<file path="src/rtl/inst_fetch_ctrl.sv">
// Instruction-fetch controller: owns the PC, drives a 1-cycle-latency ROM and
// delivers one instruction per cycle to IF/ID through a 1-entry skid buffer.
module inst_fetch_ctrl #(
    parameter logic [31:0] RESET_PC       = 32'h00400000,
    parameter logic [31:0] RAM_BASE       = 32'h00400000,
    parameter int          RAM_ADDR_WIDTH = 9
) (
    input  logic        clk,
    input  logic        reset,
    input  logic        stall,
    input  logic        redirect_valid,
    input  logic [31:0] redirect_pc,
    output logic        imem_req,
    output logic [31:0] imem_addr,
    input  logic [31:0] imem_rdata,
    output logic        if_valid,
    output logic [31:0] if_pc,
    output logic [31:0] if_inst,
    output logic        if_fault,
    output logic [1:0]  o_dbg_state
);

    typedef enum logic [1:0] {
        ST_BOOT = 2'd0,
        ST_RUN  = 2'd1,
        ST_HALT = 2'd2
    } state_t;

    localparam logic [32:0] RAM_END = {1'b0, RAM_BASE} + (33'd4 << RAM_ADDR_WIDTH);

    state_t      r_state;
    logic [31:0] r_pc;
    logic        r_inflight;
    logic [31:0] r_inflight_pc;
    logic        r_skid_valid;
    logic [31:0] r_skid_pc;
    logic [31:0] r_skid_inst;
    logic        r_skid_fault;
    logic        r_if_valid;
    logic [31:0] r_if_pc;
    logic [31:0] r_if_inst;
    logic        r_if_fault;

    logic        w_legal;
    logic [1:0]  w_occ;
    logic        w_consume;
    logic        w_room;
    logic        w_issue_ok;
    logic        w_req;
    logic        w_fault;
    logic        w_arr_valid;
    logic [31:0] w_arr_pc;
    logic [31:0] w_arr_inst;
    logic        w_arr_fault;
    logic        w_out_load;

    // Handshake: the IF output is a valid/stall pair; an entry is taken by ID
    // on any edge where if_valid=1 and stall=0, otherwise it holds unchanged.
    assign w_legal     = (r_pc[1:0] == 2'b00) && (r_pc >= RAM_BASE) && ({1'b0, r_pc} < RAM_END);
    assign w_occ       = {1'b0, r_if_valid} + {1'b0, r_skid_valid} + {1'b0, r_inflight};
    assign w_consume   = r_if_valid & ~stall;
    assign w_room      = (w_occ - {1'b0, w_consume}) < 2'd2;
    assign w_issue_ok  = (r_state == ST_RUN) & ~redirect_valid & w_room;
    assign w_req       = w_issue_ok & w_legal;
    // A fault waits for the in-flight response so program order is kept.
    assign w_fault     = w_issue_ok & ~w_legal & ~r_inflight;

    assign w_arr_valid = r_inflight | w_fault;
    assign w_arr_pc    = r_inflight ? r_inflight_pc : r_pc;
    assign w_arr_inst  = r_inflight ? imem_rdata : 32'd0;
    assign w_arr_fault = ~r_inflight;
    assign w_out_load  = ~r_if_valid | ~stall;

    always_ff @(posedge clk) begin
        if (reset) begin
            r_state       <= ST_BOOT;
            r_pc          <= RESET_PC;
            r_inflight    <= 1'b0;
            r_inflight_pc <= 32'd0;
            r_skid_valid  <= 1'b0;
            r_skid_pc     <= 32'd0;
            r_skid_inst   <= 32'd0;
            r_skid_fault  <= 1'b0;
            r_if_valid    <= 1'b0;
            r_if_pc       <= 32'd0;
            r_if_inst     <= 32'd0;
            r_if_fault    <= 1'b0;
        end else if (redirect_valid) begin
            r_state      <= ST_RUN;
            r_pc         <= redirect_pc;
            r_inflight   <= 1'b0;
            r_skid_valid <= 1'b0;
            r_if_valid   <= 1'b0;
        end else begin
            case (r_state)
                ST_BOOT: r_state <= ST_RUN;
                ST_RUN:  if (w_fault) r_state <= ST_HALT;
                ST_HALT: r_state <= ST_HALT;
                default: r_state <= ST_BOOT;
            endcase

            r_inflight <= w_req;
            if (w_req) begin
                r_pc          <= r_pc + 32'd4;
                r_inflight_pc <= r_pc;
            end

            if (w_out_load) begin
                if (r_skid_valid) begin
                    r_if_valid   <= 1'b1;
                    r_if_pc      <= r_skid_pc;
                    r_if_inst    <= r_skid_inst;
                    r_if_fault   <= r_skid_fault;
                    r_skid_valid <= w_arr_valid;
                    if (w_arr_valid) begin
                        r_skid_pc    <= w_arr_pc;
                        r_skid_inst  <= w_arr_inst;
                        r_skid_fault <= w_arr_fault;
                    end
                end else if (w_arr_valid) begin
                    r_if_valid <= 1'b1;
                    r_if_pc    <= w_arr_pc;
                    r_if_inst  <= w_arr_inst;
                    r_if_fault <= w_arr_fault;
                end else begin
                    r_if_valid <= 1'b0;
                end
            end else if (w_arr_valid) begin
                // Output is held: occupancy limit guarantees the skid is free.
                r_skid_valid <= 1'b1;
                r_skid_pc    <= w_arr_pc;
                r_skid_inst  <= w_arr_inst;
                r_skid_fault <= w_arr_fault;
            end
        end
    end

    assign imem_req    = w_req;
    assign imem_addr   = r_pc;
    assign if_valid    = r_if_valid;
    assign if_pc       = r_if_pc;
    assign if_inst     = r_if_inst;
    assign if_fault    = r_if_fault;
    assign o_dbg_state = r_state;

endmodule

</file>
<file path="config.mk">
export PLATFORM = ihp-sg13g2
export DESIGN_NAME = inst_fetch_ctrl
export DESIGN_NICKNAME = d
export VERILOG_FILES = /design/src/rtl/inst_fetch_ctrl.sv
export SDC_FILE = /design/constraint.sdc
export NUM_CORES = 1
export LEC_CHECK = 0
export BUFFER_PORTS_ARGS = -buffer_cell sg13g2_buf_4
export CORE_UTILIZATION = 30
export CTS_CLUSTER_SIZE = 7
export DETAILED_ROUTE_END_ITERATION = 10
export GPL_TIMING_DRIVEN = 0
export HOLD_SLACK_MARGIN = 0.05
export PLACE_DENSITY_LB_ADDON = 0.12
export SLEW_MARGIN = 10
export SYNTH_ARGS = -nofsm -noshare
export SYNTH_HDL_FRONTEND = slang
export SYNTH_SLANG_ARGS = --single-unit
</file>
<file path="constraint.sdc">
create_clock -name clk -period 1.4 [get_ports clk]
set_input_delay 0.35 -clock clk [delete_from_list [all_inputs] [get_ports clk]]
set_output_delay 0.35 -clock clk [all_outputs]
set_load 0.01 [all_outputs]
</file>
==> flow_summary_export.csv, run 1 <==
group,metric,value,unit
timing,relSlewSlack,0.870,
layout,area_growth,45.1,%
clock_network,htree_levels,5,
status,status,"finished with violations",
timing,final_hold_viol_count,0,
critical_path,critPathLaunchType,"flop",
placement,gp_congestion,0.523,
detailed_routing,vias,8661,
die,initial_core_util,0.303,
clock_network,clock_latency,0.37,ns
global_routing,antenna_found_initial,0,
clock_network,root_buffer,"buf_8",
yosys,synthTopCellsByArea,"dfrbpq_1, a21oi_1, nand2_1",
critical_path,worst_ep_required_time,1.05,ns
yosys,synth_flop_cell,"dfrbpq_1",
die,io_pins,169,
timing,drv_fanout,1,
power_and_ir_drop,finalPower,14.3,mW
die,die_h,278,um
layout,stdcell_area,0.0258,mm^2
timing,setup_slack,-0.306,ns
die,die_w,278,um
yosys,synth_warnings,1,
clock_network,cts_hold_buf,0,
global_routing,grt_pass1_vias,9435,
yosys,ys_seq_area_frac,0.548,
yosys,synthTopCellsByCount,"dfrbpq_1, nand2_1, a21oi_1, buf_1, o21ai_1",
detailed_routing,viasPerCell,5.55,
global_routing,grt_overflow,0,
layout,drive_gt1_frac,0.301,
die,die_area,0.0775,mm^2
detailed_routing,dr.pass1.iters,4,
detailed_routing,drt_drc_violations_left,0,
global_routing,grt_pass1_wl,71100,um
placement,port_buffers,167,
detailed_routing,detail_route.wl_per_cell,31.0,um
status,violations,"fanout limit, setup timing",
detailed_routing,final_antenna_net_count,0,
timing,drv_slew,0,
clock_network,max-clock-path-buffers,3,
clock_network,cts_tree,"built",
yosys,yosysTopAreaCell,"dfrbpq_1",
timing,max_slew.worst_pin.slew,0.326,ns
power_and_ir_drop,p_leak,2230,nW
timing,grt_setup_unrepaired,"true",
clock_network,clkSinkCount,199,
critical_path,crit_fanout,8,
timing,max_freq,0.586,GHz
power_and_ir_drop,powerDensity,554,mW/mm^2
min_path,hold_path_class,"input pin to flop",
layout,diodes,0,
layout,nets,1624,
yosys,yosys.cell_types.count,34,
critical_path,critical_path_class,"flop to primary output",
timing,setup_violations,156,
yosys,yosysMostFrequentCell,"dfrbpq_1",
yosys,syn_area,0.0178,mm^2
yosys,ys_ff_latch,199,
critical_path,endpoint_kind,"primary output",
clock_network,clk_pin_slew,0.03,ns
placement,dp_slack,-1.33,ns
detailed_routing,drtIter0Drc,391,
global_routing,grt_max_degree,17,
placement,dp_hpwl,38000,um
run,cap_violations,0,
clock_network,numCtsBuffers,49,
yosys,yosysTopAreaCellShare,0.548,
timing,period_needed,1.71,ns
global_routing,grt_use_total,0.0820,
power_and_ir_drop,vdd_drop_max,12.9,mV
placement,place_inst,1462,
yosys,syn_area_per_cell,17.6,um^2
detailed_routing,routed_wl,48400,um
timing,period_share,1.22,
die,taps,0,
die,core_area,0.0588,mm^2
timing,finalSetupTns,-30.34,ns
placement,placed_area,0.0223,mm^2
layout,final_cells,1561,
critical_path,critPathArrivalTime,1.36,ns
yosys,synthCells,1010,
timing,finalClockSkew,0.00741,ns
die,rows,64,
cell families (layout without fill, tap and decap cells):
kind of cell / after synthesis / count (layout) / share of synthesized area
AO/OA/AOI/OAI: 269 / 269 / 0.152
flip-flops: 199 / 199 / 0.548
multiplexers: 30 / 30 / 0.0306
buffers and inverters: 108 / 461 / 0.0615
other: 1 / 199 / 0.000408
AND/OR/NAND/NOR: 403 / 403 / 0.207
report_power, final:
part	switching, mW	internal, mW	total, mW
clock	1.84	3.41	5.25
combinational	0.564	0.565	1.13
sequential	0.0688	7.84	7.91
total	2.47	11.8	14.3
metal layers:
layer | vias to the layer above | track usage | wire length [um]
Metal2 | 3960 | 0.191 | 25000
Metal4 | 6 | 0.00445 | 1380
Metal1 | 4569 | - | -
Metal3 | 126 | 0.138 | 22000
Metal5 | - | 0 | 25
worst paths after layout:
kind	start	endpoint	slack [ns]	cells after the start
max	r_inflight$_SDFF_PP0_	imem_req	-0.31	9
min	redirect_pc[24]	imem_addr[24]$_SDFFE_PP0P_	0.15	3
max reg2reg	r_inflight$_SDFF_PP0_	r_skid_pc[30]$_SDFFE_PP0P_	-0.28	15
min reg2reg	r_inflight_pc[13]$_SDFFE_PP0P_	r_inflight_pc[13]$_SDFFE_PP0P_	0.27	1
through the flow:
stage	hold WS, ns	utilization
6_report	0.148	0.439
5_1_grt	0.104	0.439
4_1_cts	0.113	0.430
3_5_place_dp	0.263	0.379
3_3_place_gp	0.262	0.368
2_1_floorplan	0.253	-
worst max-delay path: stages (launching register included):
cell	delay [ns]
dfrbpq_1	0.17
buf_2	0.09
buf_2	0.13
a21oi_1	0.10
a21oi_2	0.07
nor2_2	0.13
nand2_2	0.10
inv_4	0.04
buf_8	0.07
buf_16	0.06
registers in the layout, summed over array words and instances (netlist names):
name,cells
if_fault,1
if_inst,32
if_pc,32
if_valid,1
imem_addr,32
o_dbg_state,2
r_inflight,1
r_inflight_pc,32
r_skid_fault,1
r_skid_inst,32
r_skid_pc,32
r_skid_valid,1
final cells by class:
type,instances,area [um^2]
Fill cell,3594,33000
Sequential cell,199,9770
Multi-Input combinational cell,702,7330
Timing Repair Buffer,303,4470
Clock buffer,49,1500
Tie cell,199,1440
Buffer,91,1170
Inverter,11,72.6
Clock inverter,7,38.1
cells in the final DEF, fill, tap and decap left out, types with 38 or more instances in the layout:
master	n
buf_1	125
buf_2	38
and2_1	42
tiehi	199
o21ai_1	62
buf_4	177
dfrbpq_1	188
nand2_1	146
a21oi_1	114
buf_8	62
buf_16	41
repair_timing:
action / CTS / global route
setup endpoints to repair: 178 / 177
pin swaps: 16 / 40
setup buffers: 30 / 26
hold endpoints to repair: 0 / 0
resized for setup: 181 / 66
Power figures use the tool's default switching activity.
==> inputs of run 2 (changes only) <==
--- a/config.mk
+++ b/config.mk
@@ -6,7 +6,7 @@
 export NUM_CORES = 1
 export LEC_CHECK = 0
 export BUFFER_PORTS_ARGS = -buffer_cell sg13g2_buf_4
-export CORE_UTILIZATION = 30
+export CORE_UTILIZATION = 51
 export CTS_CLUSTER_SIZE = 7
 export DETAILED_ROUTE_END_ITERATION = 10
 export GPL_TIMING_DRIVEN = 0
==> flow_summary_export.csv, run 2 (synthesis gave the netlist of run 1 again) <==
group,metric,value,unit
layout,final_core_util,0.775,
power_and_ir_drop,p_leak,744,nW
die,taps,0,
layout,layout_common_cells,"tiehi, dfrbpq_1, buf_4",
power_and_ir_drop,vdd_drop_max,16.5,mV
clock_network,clkSinkCount,199,
power_and_ir_drop,powerDensity,537,mW/mm^2
clock_network,clk_pin_slew,0.03,ns
power_and_ir_drop,switching_power,2.43,mW
run,cap_violations,0,
timing,period_share,1.23,
timing,max_freq,0.581,GHz
critical_path,critPathLaunchType,"flop",
status,violations,"fanout limit, setup timing",
clock_network,numCtsBuffers,49,
timing,max_slew.worst_pin.slew,0.335,ns
die,core_area,0.0345,mm^2
power_and_ir_drop,p_clk_frac,0.360,
die,die_area,0.0492,mm^2
die,io_pins,169,
placement,dp_hpwl,33900,um
placement,gp_congestion,0.548,
detailed_routing,wl_metal2,24100,um
global_routing,grt_pass1_vias,9364,
timing,setup_slack,-0.320,ns
placement,placed_area,0.0223,mm^2
clock_network,clock_latency,0.38,ns
clock_network,cts_tree,"built",
timing,drv_fanout,1,
detailed_routing,final_antenna_net_count,0,
timing,finalSetupTns,-27.51,ns
critical_path,crit_fanout,3,
die,rows,49,
global_routing,grt_use_total,0.120,
layout,nets,1634,
timing,final_hold_viol_count,0,
clock_network,max-clock-path-buffers,3,
detailed_routing,wl_metal4,2810,um
layout,diodes,0,
power_and_ir_drop,p_seq_frac,0.552,
detailed_routing,metal3_length,19700,um
die,die_w,222,um
timing,period_needed,1.72,ns
global_routing,grt_max_degree,17,
timing,setup_violations,164,
detailed_routing,vias,9309,
timing,finalClockSkew,0.0142,ns
timing,grt_setup_unrepaired,"true",
detailed_routing,drt_drc_violations_left,0,
clock_network,root_buffer,"buf_8",
status,status,"finished with violations",
placement,port_buffers,167,
timing,relSlewSlack,0.866,
power_and_ir_drop,comb_power_share,0.088,
critical_path,critPathArrivalTime,1.37,ns
min_path,hold_path_class,"input pin to flop",
global_routing,antenna_found_initial,0,
timing,drv_slew,0,
layout,stdcell_area,0.0267,mm^2
critical_path,critical_path_class,"flop to primary output",
detailed_routing,routed_wl,46600,um
global_routing,grt_overflow,0,
clock_network,htree_levels,5,
layout,final_common_cell,"tiehi",
die,die_h,222,um
detailed_routing,dr.pass1.iters,5,
layout,area_growth,50.4,%
die,initial_core_util,0.515,
global_routing,grt_pass1_wl,67500,um
critical_path,endpoint_kind,"primary output",
detailed_routing,detail_route.wl_per_cell,29.7,um
detailed_routing,drtIter0Drc,603,
power_and_ir_drop,swShare,0.169,
power_and_ir_drop,power.internal,11.9,mW
critical_path,worst_ep_required_time,1.05,ns
detailed_routing,viasPerCell,5.93,
layout,drive_gt1_frac,0.333,
## run 2: cell types whose count changed in the layout (fill, tap and decap cells not counted), moves of 2 or more
cell,change
a21oi_1,-25
nor3_2,+10
buf_4,-2
nor4_2,-2
nand2_2,+8
nor4_1,+2
buf_16,+15
buf_8,+6
nor3_1,-10
a21oi_2,+25
buf_2,-9
nand2_1,-8
## run 2: power groups by stage
| stage | logic [mW] | registers, mW | clock network (mW) |
|---|---|---|---|
| 2_1_floorplan | 0.416 | 7.98 | 0 |
| 3_3_place_gp | 0.820 | 7.98 | 0 |
| 3_5_place_dp | 0.877 | 7.98 | 0 |
| 4_1_cts | 1.05 | 7.91 | 5.19 |
| 5_1_grt | 1.35 | 7.93 | 5.43 |
| 6_report | 1.26 | 7.92 | 5.17 |
## run 2: layer usage
layer	up-vias	share of wire	GRT usage
Metal2	4368	0.52	0.308
Metal1	4609	-	-
Metal5	-	0.00021	0
Metal3	330	0.42	0.182
Metal4	2	0.060	0.00564
## run 2: cell type report
cell class	instances	area [um^2]
multi-input combinational	702	7550
sequential	199	9770
timing repair buffer	318	5190
clock buffer	49	1500
inverter	11	72.6
fill	1316	7760
clock inverter	7	38.1
tie	199	1440
buffer	86	1160
## run 2: metrics by stage
step	hold slack (ns)	power (mW)	cells	worst slack [ns]
floorplan	0.253	8.39	1208	0.0121
global placement	0.262	8.80	1375	-0.446
detailed placement	0.263	8.86	1462	-1.20
CTS	0.125	14.1	1555	-0.462
global route	0.109	14.7	1571	-0.410
finish	0.152	14.4	1571	-0.320
## run 2: worst paths after layout
check	startpoint	end	slack (ns)	cells after the start
worst min-delay path	redirect_pc[26]	imem_addr[26]$_SDFFE_PP0P_	0.15	3
worst max register to register	imem_addr[20]$_SDFFE_PP0P_	if_inst[26]$_SDFFE_PP0P_	-0.26	13
worst min register to register	r_inflight_pc[14]$_SDFFE_PP0P_	r_inflight_pc[14]$_SDFFE_PP0P_	0.27	1
worst max-delay path	imem_addr[20]$_SDFFE_PP0P_	imem_req	-0.32	7
## run 2: what timing repair did
action / 4_1_cts / 5_1_grt
hold buffers: 0 / 0
gates cloned: 0 / 0
setup buffers: 42 / 35
pin swaps: 35 / 107
setup endpoints to repair: 176 / 176
resized for setup: 190 / 170
## run 2: critical path, stage by stage (launching register included)
cell      delay, ns
dfrbpq_2       0.18
or3_1          0.15
nor4_2         0.14
and4_2         0.25
nand2_2        0.10
inv_4          0.04
buf_8          0.08
buf_8          0.07
==> inputs of run 3 (changes only) <==
--- a/config.mk
+++ b/config.mk
@@ -6,12 +6,13 @@
 export NUM_CORES = 1
 export LEC_CHECK = 0
 export BUFFER_PORTS_ARGS = -buffer_cell sg13g2_buf_4
-export CORE_UTILIZATION = 51
+export CORE_UTILIZATION = 33
 export CTS_CLUSTER_SIZE = 7
 export DETAILED_ROUTE_END_ITERATION = 10
 export GPL_TIMING_DRIVEN = 0
 export HOLD_SLACK_MARGIN = 0.05
 export PLACE_DENSITY_LB_ADDON = 0.12
+export RECOVER_POWER = 50
 export SLEW_MARGIN = 10
 export SYNTH_ARGS = -nofsm -noshare
 export SYNTH_HDL_FRONTEND = slang
==> flow_summary_export.csv, run 3 (synthesis gave the netlist of run 1 again) <==
group,metric,value,unit
detailed_routing,drtIter0Drc,422,
timing,drv_slew,0,
timing,grt_setup_unrepaired,"true",
timing,period_share,1.23,
detailed_routing,dr.pass1.iters,4,
layout,layout_common_cells,"tiehi, dfrbpq_1, buf_1",
detailed_routing,final_antenna_net_count,0,
clock_network,numCtsBuffers,49,
clock_network,root_buffer,"buf_8",
power_and_ir_drop,powerDensity,565,mW/mm^2
placement,gp_congestion,0.514,
critical_path,worst_ep_required_time,1.05,ns
layout,area_growth,41.2,%
critical_path,endpoint_kind,"primary output",
global_routing,grt_max_degree,17,
clock_network,clock_latency,0.37,ns
status,violations,"fanout limit, setup timing",
critical_path,critPathArrivalTime,1.37,ns
critical_path,critPathLaunchType,"flop",
timing,period_needed,1.72,ns
detailed_routing,vias,8688,
clock_network,htree_levels,5,
die,core_area,0.0535,mm^2
timing,setup_slack,-0.316,ns
detailed_routing,detail_route.wl_per_cell,30.2,um
layout,nets,1603,
global_routing,antenna_found_initial,0,
clock_network,clk_pin_slew,0.03,ns
layout,final_core_util,0.469,
die,die_w,267,um
detailed_routing,routed_wl,46500,um
placement,dp_hpwl,36300,um
placement,dp_slack,-1.29,ns
die,die_h,267,um
timing,relSlewSlack,0.867,
status,status,"finished with violations",
detailed_routing,wl_metal4,1360,um
detailed_routing,drt_drc_violations_left,0,
timing,finalClockSkew,0.00450,ns
detailed_routing,viasPerCell,5.64,
run,cap_violations,0,
timing,max_freq,0.583,GHz
clock_network,clkSinkCount,199,
clock_network,cts_tree,"built",
timing,drv_fanout,1,
timing,final_hold_viol_count,0,
timing,max_slew.worst_pin.slew,0.333,ns
layout,drive_gt1_frac,0.256,
critical_path,crit_fanout,4,
placement,port_buffers,167,
global_routing,grt_overflow,0,
timing,setup_violations,163,
global_routing,grt_pass1_vias,9139,
min_path,hold_path_class,"input pin to flop",
die,die_area,0.0713,mm^2
die,taps,0,
power_and_ir_drop,vdd_drop_max,13.7,mV
clock_network,max-clock-path-buffers,3,
detailed_routing,wl_metal2,24700,um
global_routing,grt_pass1_wl,69000,um
global_routing,grt_use_total,0.0850,
power_and_ir_drop,p_leak,1930,nW
detailed_routing,metal3_length,20400,um
critical_path,critical_path_class,"flop to primary output",
layout,fillers,3182,
die,rows,61,
die,initial_core_util,0.333,
timing,finalSetupTns,-25.69,ns
die,io_pins,169,
clock_network,cts_hold_buf,0,
layout,final_common_cell,"tiehi",
layout,diodes,0,
-- run 3: stage by stage --
step	power (mW)	cells	hold WS, ns	cell area (um^2)
after floorplan	8.39	1208	0.253	19200
after global placement	8.83	1375	0.262	21600
after detailed placement	8.88	1462	0.264	22300
after CTS	14.3	1544	0.117	25200
after global routing	14.6	1540	0.119	25100
final	14.2	1540	0.148	25100
-- run 3: worst max-delay path, stage by stage, from the launching register on --
cell	delay, ns
dfrbpq_2	0.22
nor4_2	0.14
and2_2	0.15
and4_2	0.22
nand2_2	0.09
inv_4	0.04
buf_8	0.07
buf_16	0.07
-- run 3: final timing paths --
check        slack, ns  depth (start not counted)                           start                              to
max              -0.32                          7      imem_addr[11]$_SDFFE_PP0P_                        imem_req
min               0.15                          3                 redirect_pc[26]      imem_addr[26]$_SDFFE_PP0P_
max reg2reg      -0.29                         14       r_skid_valid$_SDFFE_PP0P_      r_skid_pc[23]$_SDFFE_PP0P_
min reg2reg       0.27                          1  r_inflight_pc[24]$_SDFFE_PP0P_  r_inflight_pc[24]$_SDFFE_PP0P_
-- run 3: what timing repair did --
item | 4_1_cts | 5_1_grt
setup buffers | 30 | 4
resized for setup | 174 | 44
setup endpoints to repair | 178 | 178
pin swaps | 24 | 14
hold endpoints to repair | 0 | 0
-- run 3: cell type report --
type	instances	area, um^2	area share
timing repair buffer	281	3860	0.154
inverter	11	72.6	0.00289
sequential	199	9770	0.389
tie	199	1440	0.0576
clock buffer	49	1500	0.0599
multi-input combinational	702	7330	0.292
clock inverter	7	38.1	0.00152
buffer	92	1070	0.0428
-- run 3: report_power, final --
group	switching, mW	internal (mW)	total (mW)
clock network	1.84	3.41	5.25
logic	0.541	0.485	1.03
registers	0.0665	7.84	7.91
-- run 3: metal layers --
| metal | part of all wire | GRT usage | up-vias |
|---|---|---|---|
| Metal4 | 0.029 | 0.00420 | 0 |
| Metal5 | 0 | 0 | - |
| Metal2 | 0.53 | 0.209 | 4007 |
| Metal3 | 0.44 | 0.134 | 148 |
| Metal1 | - | - | 4533 |
